--- config.mk ---
export PLATFORM = asap7
export DESIGN_NAME = hazard_stall_unit
export DESIGN_NICKNAME = d
export VERILOG_FILES = /design/src/rtl/hazard_stall_unit.sv
export SDC_FILE = /design/constraint.sdc
export NUM_CORES = 1
export LEC_CHECK = 0
export BUFFER_PORTS_ARGS = -buffer_cell BUFx4_ASAP7_75t_R
export CAP_MARGIN = 15
export CORE_MARGIN = 0.5
export CORE_UTILIZATION = 48
export CORNER = TC
export CTS_CLUSTER_SIZE = 40
export DETAILED_ROUTE_END_ITERATION = 8
export PLACE_DENSITY = 0.74
export SYNTH_ARGS = -nofsm -noshare
export SYNTH_HDL_FRONTEND = slang
export SYNTH_SLANG_ARGS = --single-unit
--- constraint.sdc ---
# times in ps, capacitances in fF
create_clock -name CLK -period 445 [get_ports CLK]
set_clock_uncertainty 20 [all_clocks]
set_input_delay 66.75 -clock CLK [delete_from_list [all_inputs] [get_ports CLK]]
set_output_delay 66.75 -clock CLK [all_outputs]
set_load 3 [all_outputs]
--- src/rtl/hazard_stall_unit.sv ---
// Decode-stage hazard controller for the 5-stage MIPS pipeline.
// Detects load-use and branch-operand hazards that forwarding cannot cover,
// steers PC / IF/ID / ID/EX hold and clear, and keeps saturating stall and
// flush counters plus a sticky watchdog for runaway stall sequences.
module hazard_stall_unit #(
    parameter int CNT_W     = 16,
    parameter int MAX_STALL = 4
) (
    input  logic             CLK,
    input  logic             RST,
    input  logic [4:0]       rs_D,
    input  logic [4:0]       rt_D,
    input  logic             uses_rs_D,
    input  logic             uses_rt_D,
    input  logic             Branch_D,
    input  logic             BranchTaken_D,
    input  logic             Jump_D,
    input  logic             MemRead_E,
    input  logic             RegWrite_E,
    input  logic [4:0]       WriteReg_E,
    input  logic             MemRead_M,
    input  logic [4:0]       WriteReg_M,
    output logic             Stall_F,
    output logic             Stall_D,
    output logic             Flush_D,
    output logic             Flush_E,
    output logic [CNT_W-1:0] stall_count,
    output logic [CNT_W-1:0] flush_count,
    output logic             hazard_err
);

    // run_len must be able to hold MAX_STALL itself.
    localparam int              RUN_W   = (MAX_STALL < 1) ? 1 : $clog2(MAX_STALL + 1);
    localparam logic [RUN_W-1:0] RUN_MAX = RUN_W'(MAX_STALL);

    localparam logic [1:0] S_RUN      = 2'd0;
    localparam logic [1:0] S_LU_STALL = 2'd1;
    localparam logic [1:0] S_BR_STALL = 2'd2;

    logic [1:0]       r_state;
    logic [RUN_W-1:0] r_run_len;
    logic [CNT_W-1:0] r_stall_count;
    logic [CNT_W-1:0] r_flush_count;
    logic             r_hazard_err;

    logic             w_match_e;
    logic             w_match_m;
    logic             w_lu;
    logic             w_br_e;
    logic             w_br_m;
    logic             w_stall_raw;
    logic             w_stall;
    logic             w_flush;
    logic [1:0]       w_state_nxt;
    logic [RUN_W-1:0] w_run_len_nxt;

    // Register 0 is hardwired, so a write to it can never be a dependency.
    assign w_match_e = (WriteReg_E != 5'd0) &&
                       ((uses_rs_D && (WriteReg_E == rs_D)) ||
                        (uses_rt_D && (WriteReg_E == rt_D)));
    assign w_match_m = (WriteReg_M != 5'd0) &&
                       ((uses_rs_D && (WriteReg_M == rs_D)) ||
                        (uses_rt_D && (WriteReg_M == rt_D)));

    assign w_lu        = MemRead_E & w_match_e;
    assign w_br_e      = Branch_D & RegWrite_E & w_match_e;
    assign w_br_m      = Branch_D & MemRead_M & w_match_m;
    assign w_stall_raw = w_lu | w_br_e | w_br_m;

    // Stall beats flush: while stalled the branch compare sees stale operands.
    assign w_stall = ~RST & w_stall_raw;
    assign w_flush = ~RST & ~w_stall_raw & (Jump_D | (Branch_D & BranchTaken_D));

    assign Stall_F     = w_stall;
    assign Stall_D     = w_stall;
    assign Flush_E     = w_stall;
    assign Flush_D     = w_flush;
    assign stall_count = r_stall_count;
    assign flush_count = r_flush_count;
    assign hazard_err  = r_hazard_err;

    // Next-state logic; the state only tracks which kind of stall is in progress.
    always_comb begin
        w_state_nxt = S_RUN;
        case (r_state)
            S_RUN: begin
                if (w_lu)                 w_state_nxt = S_LU_STALL;
                else if (w_br_e | w_br_m) w_state_nxt = S_BR_STALL;
                else                      w_state_nxt = S_RUN;
            end
            S_LU_STALL: begin
                if (w_stall) w_state_nxt = w_br_m ? S_BR_STALL : S_LU_STALL;
                else         w_state_nxt = S_RUN;
            end
            S_BR_STALL: begin
                w_state_nxt = w_stall ? S_BR_STALL : S_RUN;
            end
            default: w_state_nxt = S_RUN;
        endcase
    end

    // Consecutive stall length, saturating at MAX_STALL.
    always_comb begin
        w_run_len_nxt = '0;
        if (w_stall) begin
            w_run_len_nxt = (r_run_len >= RUN_MAX) ? RUN_MAX : (r_run_len + RUN_W'(1));
        end
    end

    // State, watchdog and saturating performance counters.
    always_ff @(posedge CLK) begin
        if (RST) begin
            r_state       <= S_RUN;
            r_run_len     <= '0;
            r_stall_count <= '0;
            r_flush_count <= '0;
            r_hazard_err  <= 1'b0;
        end else begin
            r_state   <= w_state_nxt;
            r_run_len <= w_run_len_nxt;
            // The stall that brings the run to MAX_STALL trips the watchdog.
            if (w_stall && (w_run_len_nxt == RUN_MAX)) begin
                r_hazard_err <= 1'b1;
            end
            if (w_stall && (r_stall_count != {CNT_W{1'b1}})) begin
                r_stall_count <= r_stall_count + CNT_W'(1);
            end
            if (w_flush && (r_flush_count != {CNT_W{1'b1}})) begin
                r_flush_count <= r_flush_count + CNT_W'(1);
            end
        end
    end

endmodule

==> results of run 1 <==
## layout make-up
type,count,area [µm²]
inverters,39,1.71
multi-input cells,178,19.8
clock buffers,7,0.642
fillers,368,25.1
clock inverters,1,0.0729
repair buffers,72,7.32
flip-flops and latches,36,10.5
well taps,60,1.75
## worst register-to-register path: stages (launching register included)
cell and delay [ps]:
DFFHQNx1 80, OR5x1 55, OR5x1 80, OR3x2 56, OR4x1 46, OR3x1 33, AOI21x1 13
## sequential cells by signal, summed over array words and instances, names as in the netlist
name / cells
flush_count: 16
stall_count: 16
hazard_err: 1
r_run_len: 3
## Yosys cell counts, types with 2 or more instances
master / number / share of area [%]
AO31x2: 2 / 1.4
OR3x1: 17 / 4.5
BUFx2: 14 / 3.1
AO32x1: 3 / 1.1
AO21x1: 17 / 4.5
DFFHQNx1: 36 / 32
XNOR2x2: 21 / 10
NOR2x1: 17 / 4.5
AND5x1: 5 / 1.8
OA21x2: 7 / 2.1
OR2x2: 6 / 1.6
OR4x1: 16 / 4.9
OA211x2: 9 / 3.2
AND3x1: 10 / 2.6
AOI21x1: 9 / 3.2
INVx1: 39 / 5.1
NOR3x1: 2 / 0.96
AND2x2: 4 / 1.1
AND4x1: 5 / 1.5
OR5x1: 11 / 3.9
OAI21x1: 10 / 3.5
## cell families (layout without fill, tap and decap cells)
kind of cell	after synthesis	in the layout	share of synthesized area, %
simple gates	94	94	27.5
compound gates	62	62	21.5
buf+inv	55	119	8.89
flops	36	36	31.5
xor+xnor	22	22	10.6
## power groups by stage
| stage | combinational, mW | sequential (mW) | clock (mW) |
|---|---|---|---|
| CTS | 0.0323 | 0.0974 | 0.0579 |
| detailed placement | 0.0322 | 0.102 | 0 |
| global route | 0.0335 | 0.0974 | 0.0609 |
| floorplan | 0.0201 | 0.102 | 0 |
| finish | 0.0321 | 0.0974 | 0.0570 |
| global placement | 0.0321 | 0.102 | 0 |
## final timing paths
| kind | slack (ps) | startpoint | endpoint | depth (start not counted) |
|---|---|---|---|---|
| worst max-delay path | 53 | stall_count[0] | stall_count[13] | 6 |
| worst min-delay path | 23 | RST | stall_count[8] | 2 |
| worst max register to register | 53 | stall_count[0] | stall_count[13] | 6 |
| worst min register to register | 38 | r_run_len[2] | r_run_len[1] | 1 |
## metal layers
metal	part of all wire, %	GRT usage, %	up-vias
M1	-	-	1082
M2	40	21.0	1396
M3	49	18.2	144
M4	7.0	2.87	47
M5	4.2	2.99	0
M6	0	0	0
M7	0	0	-
## stage by stage
stage	utilization, %	worst slack [ps]	instance area, µm²	total power [mW]
floorplan	-	59.0	33.3	0.122
global placement	61.4	47.5	41.1	0.134
detailed placement	61.4	43.7	41.1	0.134
CTS	62.5	54.5	41.8	0.188
global route	62.5	46.1	41.8	0.192
finish	62.5	52.6	41.8	0.187
==> flow_summary_export.csv, run 1 <==
group,metric,value,unit
run_status,status,"finished, final reports clean",
placement,dpl.hpwl,479,µm
sta,final.min_clock_period,392,ps
sta,max_freq,2550,MHz
layout,final_common_cell,"BUFx4",
synth,netlist_area,33.3,µm²
global_route,grt_usage,9.25,%
power,pwr_density_cell,4460,nW/µm²
placement,gp_congestion,0.498,
clock_tree,htreeDepth,2,
floorplanning,io-pin-count,67,
clock_tree,cts_setup_buffers,0,
min_path,hold_path_class,"input port to flip-flop",
synth,syn_inst,269,
routing,detail_route.wirelength.m2,250,µm
placement,portBuffers,66,
sta,whs,23.4,ps
clock_tree,ctsHoldBuffers,0,
power,pwr-share-seq,52.2,%
worst_setup_path,timing.critical_path.mode_cell,"OR5x1",
floorplanning,fp.coreArea,66.9,µm²
worst_setup_path,cp_max_fo,9,
sta,rsz0062_at_grt,"no",
layout,layout_common_cells,"BUFx4 (66), INVx1 (39), DFFHQNx1 (36)",
sta,fin_crit_sh,88.2,%
synth,yosysWarnings,1,
power,internal_power,0.139,mW
routing,routed_wl,625,µm
layout,nets,362,
layout,drive_gt1_share,39.6,%
worst_setup_path,critPathLaunchType,"flip-flop",
global_route,grt_pass1_vias,2613,
routing,drc,0,
routing,drtIter0Drc,59,
synth,ys_ff_latch,36,
routing,wl_m3,304,µm
job,drv_cap,0,
routing,drt-wirelength-per-cell,1.59,µm
routing,viasPerCell,6.79,
worst_setup_path,cp_data_required_time,467,ps
sta,tightest_slew,126,ps
clock_tree,cts.repair.resized,0,
clock_tree,clk_transition_reported_paths,37,ps
power,power.share.switching,25.4,%
floorplanning,rows,30,
sta,finalSetupViolCount,0,
global_route,grt_max_degree,29,
clock_tree,clkSinkCount,36,
worst_setup_path,path_cells,"OR5x1, OR5x1, OR3x2, OR4x1, OR3x1, AOI21x1",
worst_setup_path,slowest_stage,"DFFHQNx1",
floorplanning,start_util,49.8,%
layout,instances_no_fill,393,
power,p_comb_share,17.2,%
synth,synth.avg_cell_area,0.124,µm²
synth,synth.distinct_cells,30,
routing,m4_length,44,µm
synth,async_flop_share,0,%
worst_setup_path,end_kind,"flip-flop",
floorplanning,die_area,87.0,µm²
sta,hold_violations,0,
worst_setup_path,cp.arrival,415,ps
worst_setup_path,path_delay_family,"simple AND/OR/NAND/NOR gates",
global_route,gr-total-overflow,0,
global_route,grt_pass1_wl,1.08,mm
sta,slew_headroom,60.6,%
power,p_sw,0.0475,mW
synth,syn_nets,299,
floorplanning,dieHeight,9.33,µm
routing,vias,2669,
clock_tree,cts_buffer_depth,2,
sta,slew_viol_final,0,
placement,dp.cells,385,
clock_tree,insertion_delay,53,ps
worst_setup_path,worstSetupPathType,"flip-flop to flip-flop",
power,pwr-share-clk,30.6,%
layout,diodes,0,
sta,tns,0,ps
floorplanning,die_w,9.33,µm
synth,synth_ff_type,"DFFHQNx1",
routing,firstDrtPassIters,3,
power,p_leak,41.7,nW
worst_setup_path,cp_num_buf_inv,0,
layout,syn_to_final_growth,25.6,%
routing,drt.antenna.violating_nets,0,
power,irDropWorstVdd,1840,µV
clock_tree,cts_tree,"done",
worst_setup_path,max_stage_delay,80,ps
synth,ys_seq_area_share,31.5,%
clock_tree,cts_buffers,5,
clock_tree,cts-root-buf,"BUFx2",
No activity file was read; power rests on OpenSTA's default activity.
==> inputs of run 2 (changes only) <==
--- a/config.mk
+++ b/config.mk
@@ -12,7 +12,7 @@
 export CORNER = TC
 export CTS_CLUSTER_SIZE = 40
 export DETAILED_ROUTE_END_ITERATION = 8
-export PLACE_DENSITY = 0.74
+export PLACE_DENSITY = 0.77
 export SYNTH_ARGS = -nofsm -noshare
 export SYNTH_HDL_FRONTEND = slang
 export SYNTH_SLANG_ARGS = --single-unit
==> constraint.sdc (replaced) <==
# times in ps, capacitances in fF
create_clock -name CLK -period 321 [get_ports CLK]
set_clock_uncertainty 20 [all_clocks]
set_input_delay 48.15 -clock CLK [delete_from_list [all_inputs] [get_ports CLK]]
set_output_delay 48.15 -clock CLK [all_outputs]
set_load 3 [all_outputs]
==> run 2 against run 1 <==
Against the previous run: critical path depth stayed put; the run now ends with setup timing unresolved; sequential power is 38% higher; first-iteration DRC count shrank 42%; largest power group unchanged.
==> flow_summary_export.csv, run 2 (synthesis results as in run 1) <==
group,metric,value,unit
sta,max_freq,3100,MHz
global_route,gr-total-overflow,0,
worst_setup_path,cp_max_fo,3,
routing,vias,2874,
power,irDropWorstVdd,1960,µV
clock_tree,cts-root-buf,"BUFx2",
power,pwr-share-clk,33.4,%
clock_tree,insertion_delay,54,ps
job,drv_cap,0,
min_path,holdPathStages,2,
min_path,min_from,"RST",
routing,firstDrtPassIters,3,
sta,hold_violations,0,
run_status,status,"complete, but fails checks",
worst_setup_path,critPathLaunchType,"flip-flop",
sta,whs,4.87,ps
routing,drt-wirelength-per-cell,1.58,µm
worst_setup_path,r2r_end,"stall_count[13]",
power,p_sw,0.0701,mW
routing,viasPerCell,6.65,
global_route,grt_pass1_vias,2833,
power,power.share.switching,25.2,%
clock_tree,cts_tree,"done",
floorplanning,fp.coreArea,66.9,µm²
routing,drc,0,
routing,drt.antenna.violating_nets,0,
layout,layout_common_cells,"BUFx4 (61), BUFx3 (40), INVx1 (38)",
floorplanning,rows,30,
layout,final_common_cell,"BUFx4",
clock_tree,cts_buffer_depth,2,
clock_tree,ctsHoldBuffers,0,
layout,diodes,0,
sta,tightest_slew,67.6,ps
routing,drtIter0Drc,34,
clock_tree,clkSinkCount,36,
worst_setup_path,end_kind,"flip-flop",
worst_setup_path,cp_data_required_time,340,ps
placement,dp_slack,-10.8,ps
floorplanning,io-pin-count,67,
worst_setup_path,rr_startpoint,"stall_count[0]",
layout,nets,401,
power,p_leak,50.7,nW
placement,dpl.hpwl,541,µm
sta,tns,-1.88,ps
sta,rsz0062_at_grt,"yes",
min_path,hold_path_class,"input port to flip-flop",
global_route,grt_pass1_wl,1.16,mm
sta,timing.final.ws_setup,-1.88,ps
power,p_comb_share,18.2,%
layout,final_area,45.8,µm²
worst_setup_path,worstSetupPathType,"flip-flop to flip-flop",
clock_tree,htreeDepth,2,
clock_tree,clk_transition_reported_paths,37,ps
worst_setup_path,regToRegSetupSlack,-2,ps
floorplanning,die_w,9.33,µm
floorplanning,dieHeight,9.33,µm
power,internal_power,0.207,mW
global_route,grt_max_degree,26,
floorplanning,die_area,87.0,µm²
worst_setup_path,cp.arrival,342,ps
global_route,grt_usage,10.1,%
sta,slew_headroom,78.9,%
worst_setup_path,r2r_cells,6,
placement,place_area,44.4,µm²
placement,portBuffers,66,
sta,finalSetupViolCount,1,
min_path,whs_endpoint,"stall_count[5]",
clock_tree,cts_buffers,5,
layout,syn_to_final_growth,37.6,%
run_status,violations,"setup timing",
floorplanning,start_util,49.8,%
sta,final.min_clock_period,323,ps
power,pwr_density_cell,6060,nW/µm²
layout,fin_util,68.5,%
sta,slew_viol_final,0,
sta,fin_crit_sh,101,%
routing,routed_wl,684,µm
layout,drive_gt1_share,46.5,%
power,pwr-share-seq,48.4,%
placement,gp_congestion,0.526,
==> run 2: cell type report <==
cell class | count | area, µm²
Multi-Input combinational cell | 178 | 19.9
Timing Repair Buffer | 111 | 11.1
Inverter | 39 | 1.72
Clock inverter | 1 | 0.102
Tap cell | 60 | 1.75
Clock buffer | 7 | 0.773
Fill cell | 378 | 21.1
Sequential cell | 36 | 10.5
==> run 2: worst max-delay path: stages, from the launching register on <==
cell	delay, ps
DFFHQNx1	59
OR5x1	54
OR5x1	54
OR3x2	40
OR4x1	37
OR3x1	32
AOI21x1	13
==> run 2: how the worst max path moves through the flow <==
| stage | end | start | depth (start not counted) |
|---|---|---|---|
| after CTS | stall_count[13] | stall_count[3] | 6 |
| after detailed placement | stall_count[13] | stall_count[3] | 6 |
| after global routing | stall_count[13] | stall_count[0] | 6 |
| after floorplan | stall_count[13] | stall_count[1] | 8 |
| final | stall_count[13] | stall_count[0] | 6 |
| after global placement | stall_count[13] | stall_count[4] | 6 |
==> run 2: timing repair <==
action	in CTS	in global routing
resized for setup	1	6
setup buffers	1	3
endpoints found under the setup margin	3	6
pin swaps	4	5
==> run 2: power groups by stage <==
stage / Sequential [mW] / Combinational, mW / Clock [mW]
floorplan: 0.141 / 0.0284 / 0
global placement: 0.140 / 0.0494 / 0
detailed placement: 0.140 / 0.0499 / 0
CTS: 0.134 / 0.0499 / 0.0927
global route: 0.134 / 0.0523 / 0.0960
finish: 0.134 / 0.0505 / 0.0928
==> run 2: through the flow <==
stage,power (mW),instances
6_report,0.277,432
3_5_place_dp,0.190,420
5_1_grt,0.283,432
3_3_place_gp,0.190,420
4_1_cts,0.277,429
2_1_floorplan,0.169,269
==> run 2: metal layers <==
layer / share of wire [%] / up-vias / track usage [%] / routed length (µm)
M1: - / 1160 / - / -
M2: 37 / 1507 / 20.8 / 253
M3: 52 / 162 / 21.8 / 354
M4: 7.5 / 45 / 2.96 / 51
M5: 3.4 / 0 / 3.08 / 23
M6: 0 / 0 / 0 / 0
M7: 0 / - / 0 / 0
==> inputs of run 3 (changes only) <==
--- a/config.mk
+++ b/config.mk
@@ -8,11 +8,9 @@
 export BUFFER_PORTS_ARGS = -buffer_cell BUFx4_ASAP7_75t_R
 export CAP_MARGIN = 15
 export CORE_MARGIN = 0.5
-export CORE_UTILIZATION = 48
+export CORE_UTILIZATION = 30
 export CORNER = TC
-export CTS_CLUSTER_SIZE = 40
 export DETAILED_ROUTE_END_ITERATION = 8
-export PLACE_DENSITY = 0.77
 export SYNTH_ARGS = -nofsm -noshare
 export SYNTH_HDL_FRONTEND = slang
 export SYNTH_SLANG_ARGS = --single-unit
==> constraint.sdc (replaced) <==
# times in ps, capacitances in fF
create_clock -name CLK -period 400 [get_ports CLK]
set_clock_uncertainty 20 [all_clocks]
set_input_delay 60 -clock CLK [delete_from_list [all_inputs] [get_ports CLK]]
set_output_delay 60 -clock CLK [all_outputs]
set_load 3 [all_outputs]
==> run 3 against run 2 <==
Against the previous run: the flow now finishes without violations; sequential power fell by 19%; cell count decreased by 4.6%; worst setup slack improved by 32 ps; first-iteration DRC count rose by 56%; clock-buffer cell count unchanged; via count shrank 7.0%; hold slack gained 13 ps; combinational power shrank 28%; clock power down 36%; final area shrank 7.2%; wire length up 5.1%; non-clock buffer count decreased by 36.
==> flow_summary_export.csv, run 3 (synthesis results as in run 1) <==
group,metric,value,unit
run_status,status,"finished, final reports clean",
sta,slew_viol_final,0,
global_route,gr-total-overflow,0,
global_route,grt_usage,6.74,%
worst_setup_path,r2r_end,"stall_count[7]",
sta,final.min_clock_period,370,ps
floorplanning,io-pin-count,67,
power,irDropWorstVdd,1690,µV
min_path,hold_path_class,"input port to flip-flop",
global_route,top_usage_layer,"M2",
clock_tree,ctsHoldBuffers,0,
routing,routed_wl,719,µm
worst_setup_path,slowest_stage,"AO22x1",
worst_setup_path,endpoint,"Flush_D",
sta,fin_crit_sh,92.4,%
routing,vias,2674,
worst_setup_path,crit_path_start,"WriteReg_E[3]",
clock_tree,clkSinkCount,36,
global_route,grt_pass1_vias,2583,
worst_setup_path,path_cells,"BUFx4, XNOR2x2, AND2x2, AO32x1, AO22x1, OR3x1, INVx1, BUFx4",
layout,multi_input_area,19.8,µm²
floorplanning,die_area,133,µm²
placement,place_area,41.8,µm²
power,p_comb_share,17.9,%
power,pwr_density_cell,4800,nW/µm²
routing,drtIter0Drc,53,
placement,portBuffers,66,
clock_tree,cts.repair.resized,0,
worst_setup_path,cp_data_required_time,320,ps
layout,nets,365,
floorplanning,die_w,11.5,µm
layout,layout_common_cells,"BUFx4 (66), INVx1 (39), DFFHQNx1 (36)",
worst_setup_path,timing.critical_path.mode_cell,"BUFx4",
placement,gp_congestion,0.553,
clock_tree,cts_buffer_depth,2,
floorplanning,fp.coreArea,107,µm²
global_route,grt_max_degree,37,
worst_setup_path,worstSetupPathType,"input port to output pin",
power,pwr-share-seq,53.0,%
global_route,grt_use_m3,13.0,%
layout,diodes,0,
clock_tree,cts_setup_buffers,0,
worst_setup_path,regToRegSetupSlack,35,ps
power,pwr-share-clk,29.1,%
clock_tree,clk_transition_reported_paths,36,ps
clock_tree,insertion_delay,54,ps
layout,fillCellCount,538,
layout,final_common_cell,"BUFx4",
worst_setup_path,r2r_cells,8,
worst_setup_path,cp_max_fo,4,
worst_setup_path,max_stage_delay,41,ps
floorplanning,rows,38,
routing,drc,0,
worst_setup_path,cp.arrival,290,ps
routing,viasPerCell,6.49,
routing,firstDrtPassIters,2,
clock_tree,htreeDepth,2,
global_route,grtUsagem2,15.8,%
clock_tree,cts_tree,"done",
worst_setup_path,critPathLaunchType,"input port",
power,power.share.switching,26.1,%
layout,regArea,10.5,µm²
layout,syn_to_final_growth,27.7,%
job,drv_cap,0,
layout,final_area,42.5,µm²
layout,drive_gt1_share,40.2,%
worst_setup_path,end_kind,"output pin",
global_route,grt_pass1_wl,1.19,mm
sta,tightest_slew,129,ps
sta,hold_violations,0,
sta,max_freq,2710,MHz
sta,rsz0062_at_grt,"no",
min_path,min_from,"RST",
power,p_sw,0.0532,mW
global_route,grt_use_m4,2.48,%
routing,drt.antenna.violating_nets,0,
floorplanning,dieHeight,11.5,µm
power,internal_power,0.151,mW
routing,drt-wirelength-per-cell,1.75,µm
sta,finalSetupViolCount,0,
floorplanning,start_util,31.0,%
clock_tree,cts-root-buf,"BUFx2",
sta,slew_headroom,59.7,%
sta,tns,0,ps
clock_tree,cts_buffers,5,
placement,dpl.hpwl,539,µm
worst_setup_path,rr_startpoint,"stall_count[3]",
power,p_leak,42.2,nW
-- run 3: cell types whose count changed in the layout (fill, tap and decap cells not counted) --
cell and change:
INVx3 +1, AND2x2 +1, BUFx3 -32, BUFx4 +5, INVx5 -1, BUFx4f -2, AO22x2 -1, INVx2 -1
INVx1 +1, BUFx6f -5, BUFx10 -2, AO22x1 +1, AND2x4 -1
-- run 3: critical path: cells and delay by family --
family / cells / cell delay (ps)
compound gates: 2 / 78
xor+xnor: 1 / 35
simple gates: 2 / 56
buf+inv: 3 / 59
-- run 3: per-layer routing --
metal  vias up  routed length (µm)
M7           -                   0
M6           0                   0
M5           0                  19
M4          27                  67
M3         160                 332
M2        1399                 298
M1        1088                   -
-- run 3: worst min-delay path by stage --
stage               depth (start not counted)             end  slack (ps)
global placement                            1    r_run_len[1]          37
detailed placement                          1    r_run_len[1]          39
finish                                      2  stall_count[3]          18
global route                                2  stall_count[3]          17
floorplan                                   1    r_run_len[1]          36
CTS                                         2  stall_count[9]          16
-- run 3: cell type report --
class,instances,area share [%]
sequential,36,24.7
clock buffer,7,1.41
multi-input combinational,178,46.7
timing repair buffer,75,17.8
clock inverter,1,0.171
inverter,39,4.01
tap,76,5.21
-- run 3: per-stage QoR --
stage / power [mW] / utilization [%] / setup slack [ps] / cells / hold WS, ps
2_1_floorplan: 0.135 / - / 14.0 / 269 / 36.2
3_3_place_gp: 0.150 / 38.9 / 32.6 / 404 / 37.1
3_5_place_dp: 0.150 / 38.9 / 30.8 / 404 / 38.7
4_1_cts: 0.206 / 39.6 / 31.5 / 412 / 16.1
5_1_grt: 0.210 / 39.6 / 24.5 / 412 / 16.7
6_report: 0.204 / 39.6 / 30.3 / 412 / 18.3
-- run 3: power groups by stage --
stage	combinational, mW	sequential (mW)	clock (mW)
3_5_place_dp	0.0367	0.113	0
6_report	0.0365	0.108	0.0595
3_3_place_gp	0.0365	0.113	0
5_1_grt	0.0379	0.108	0.0638
2_1_floorplan	0.0224	0.113	0
4_1_cts	0.0367	0.108	0.0611
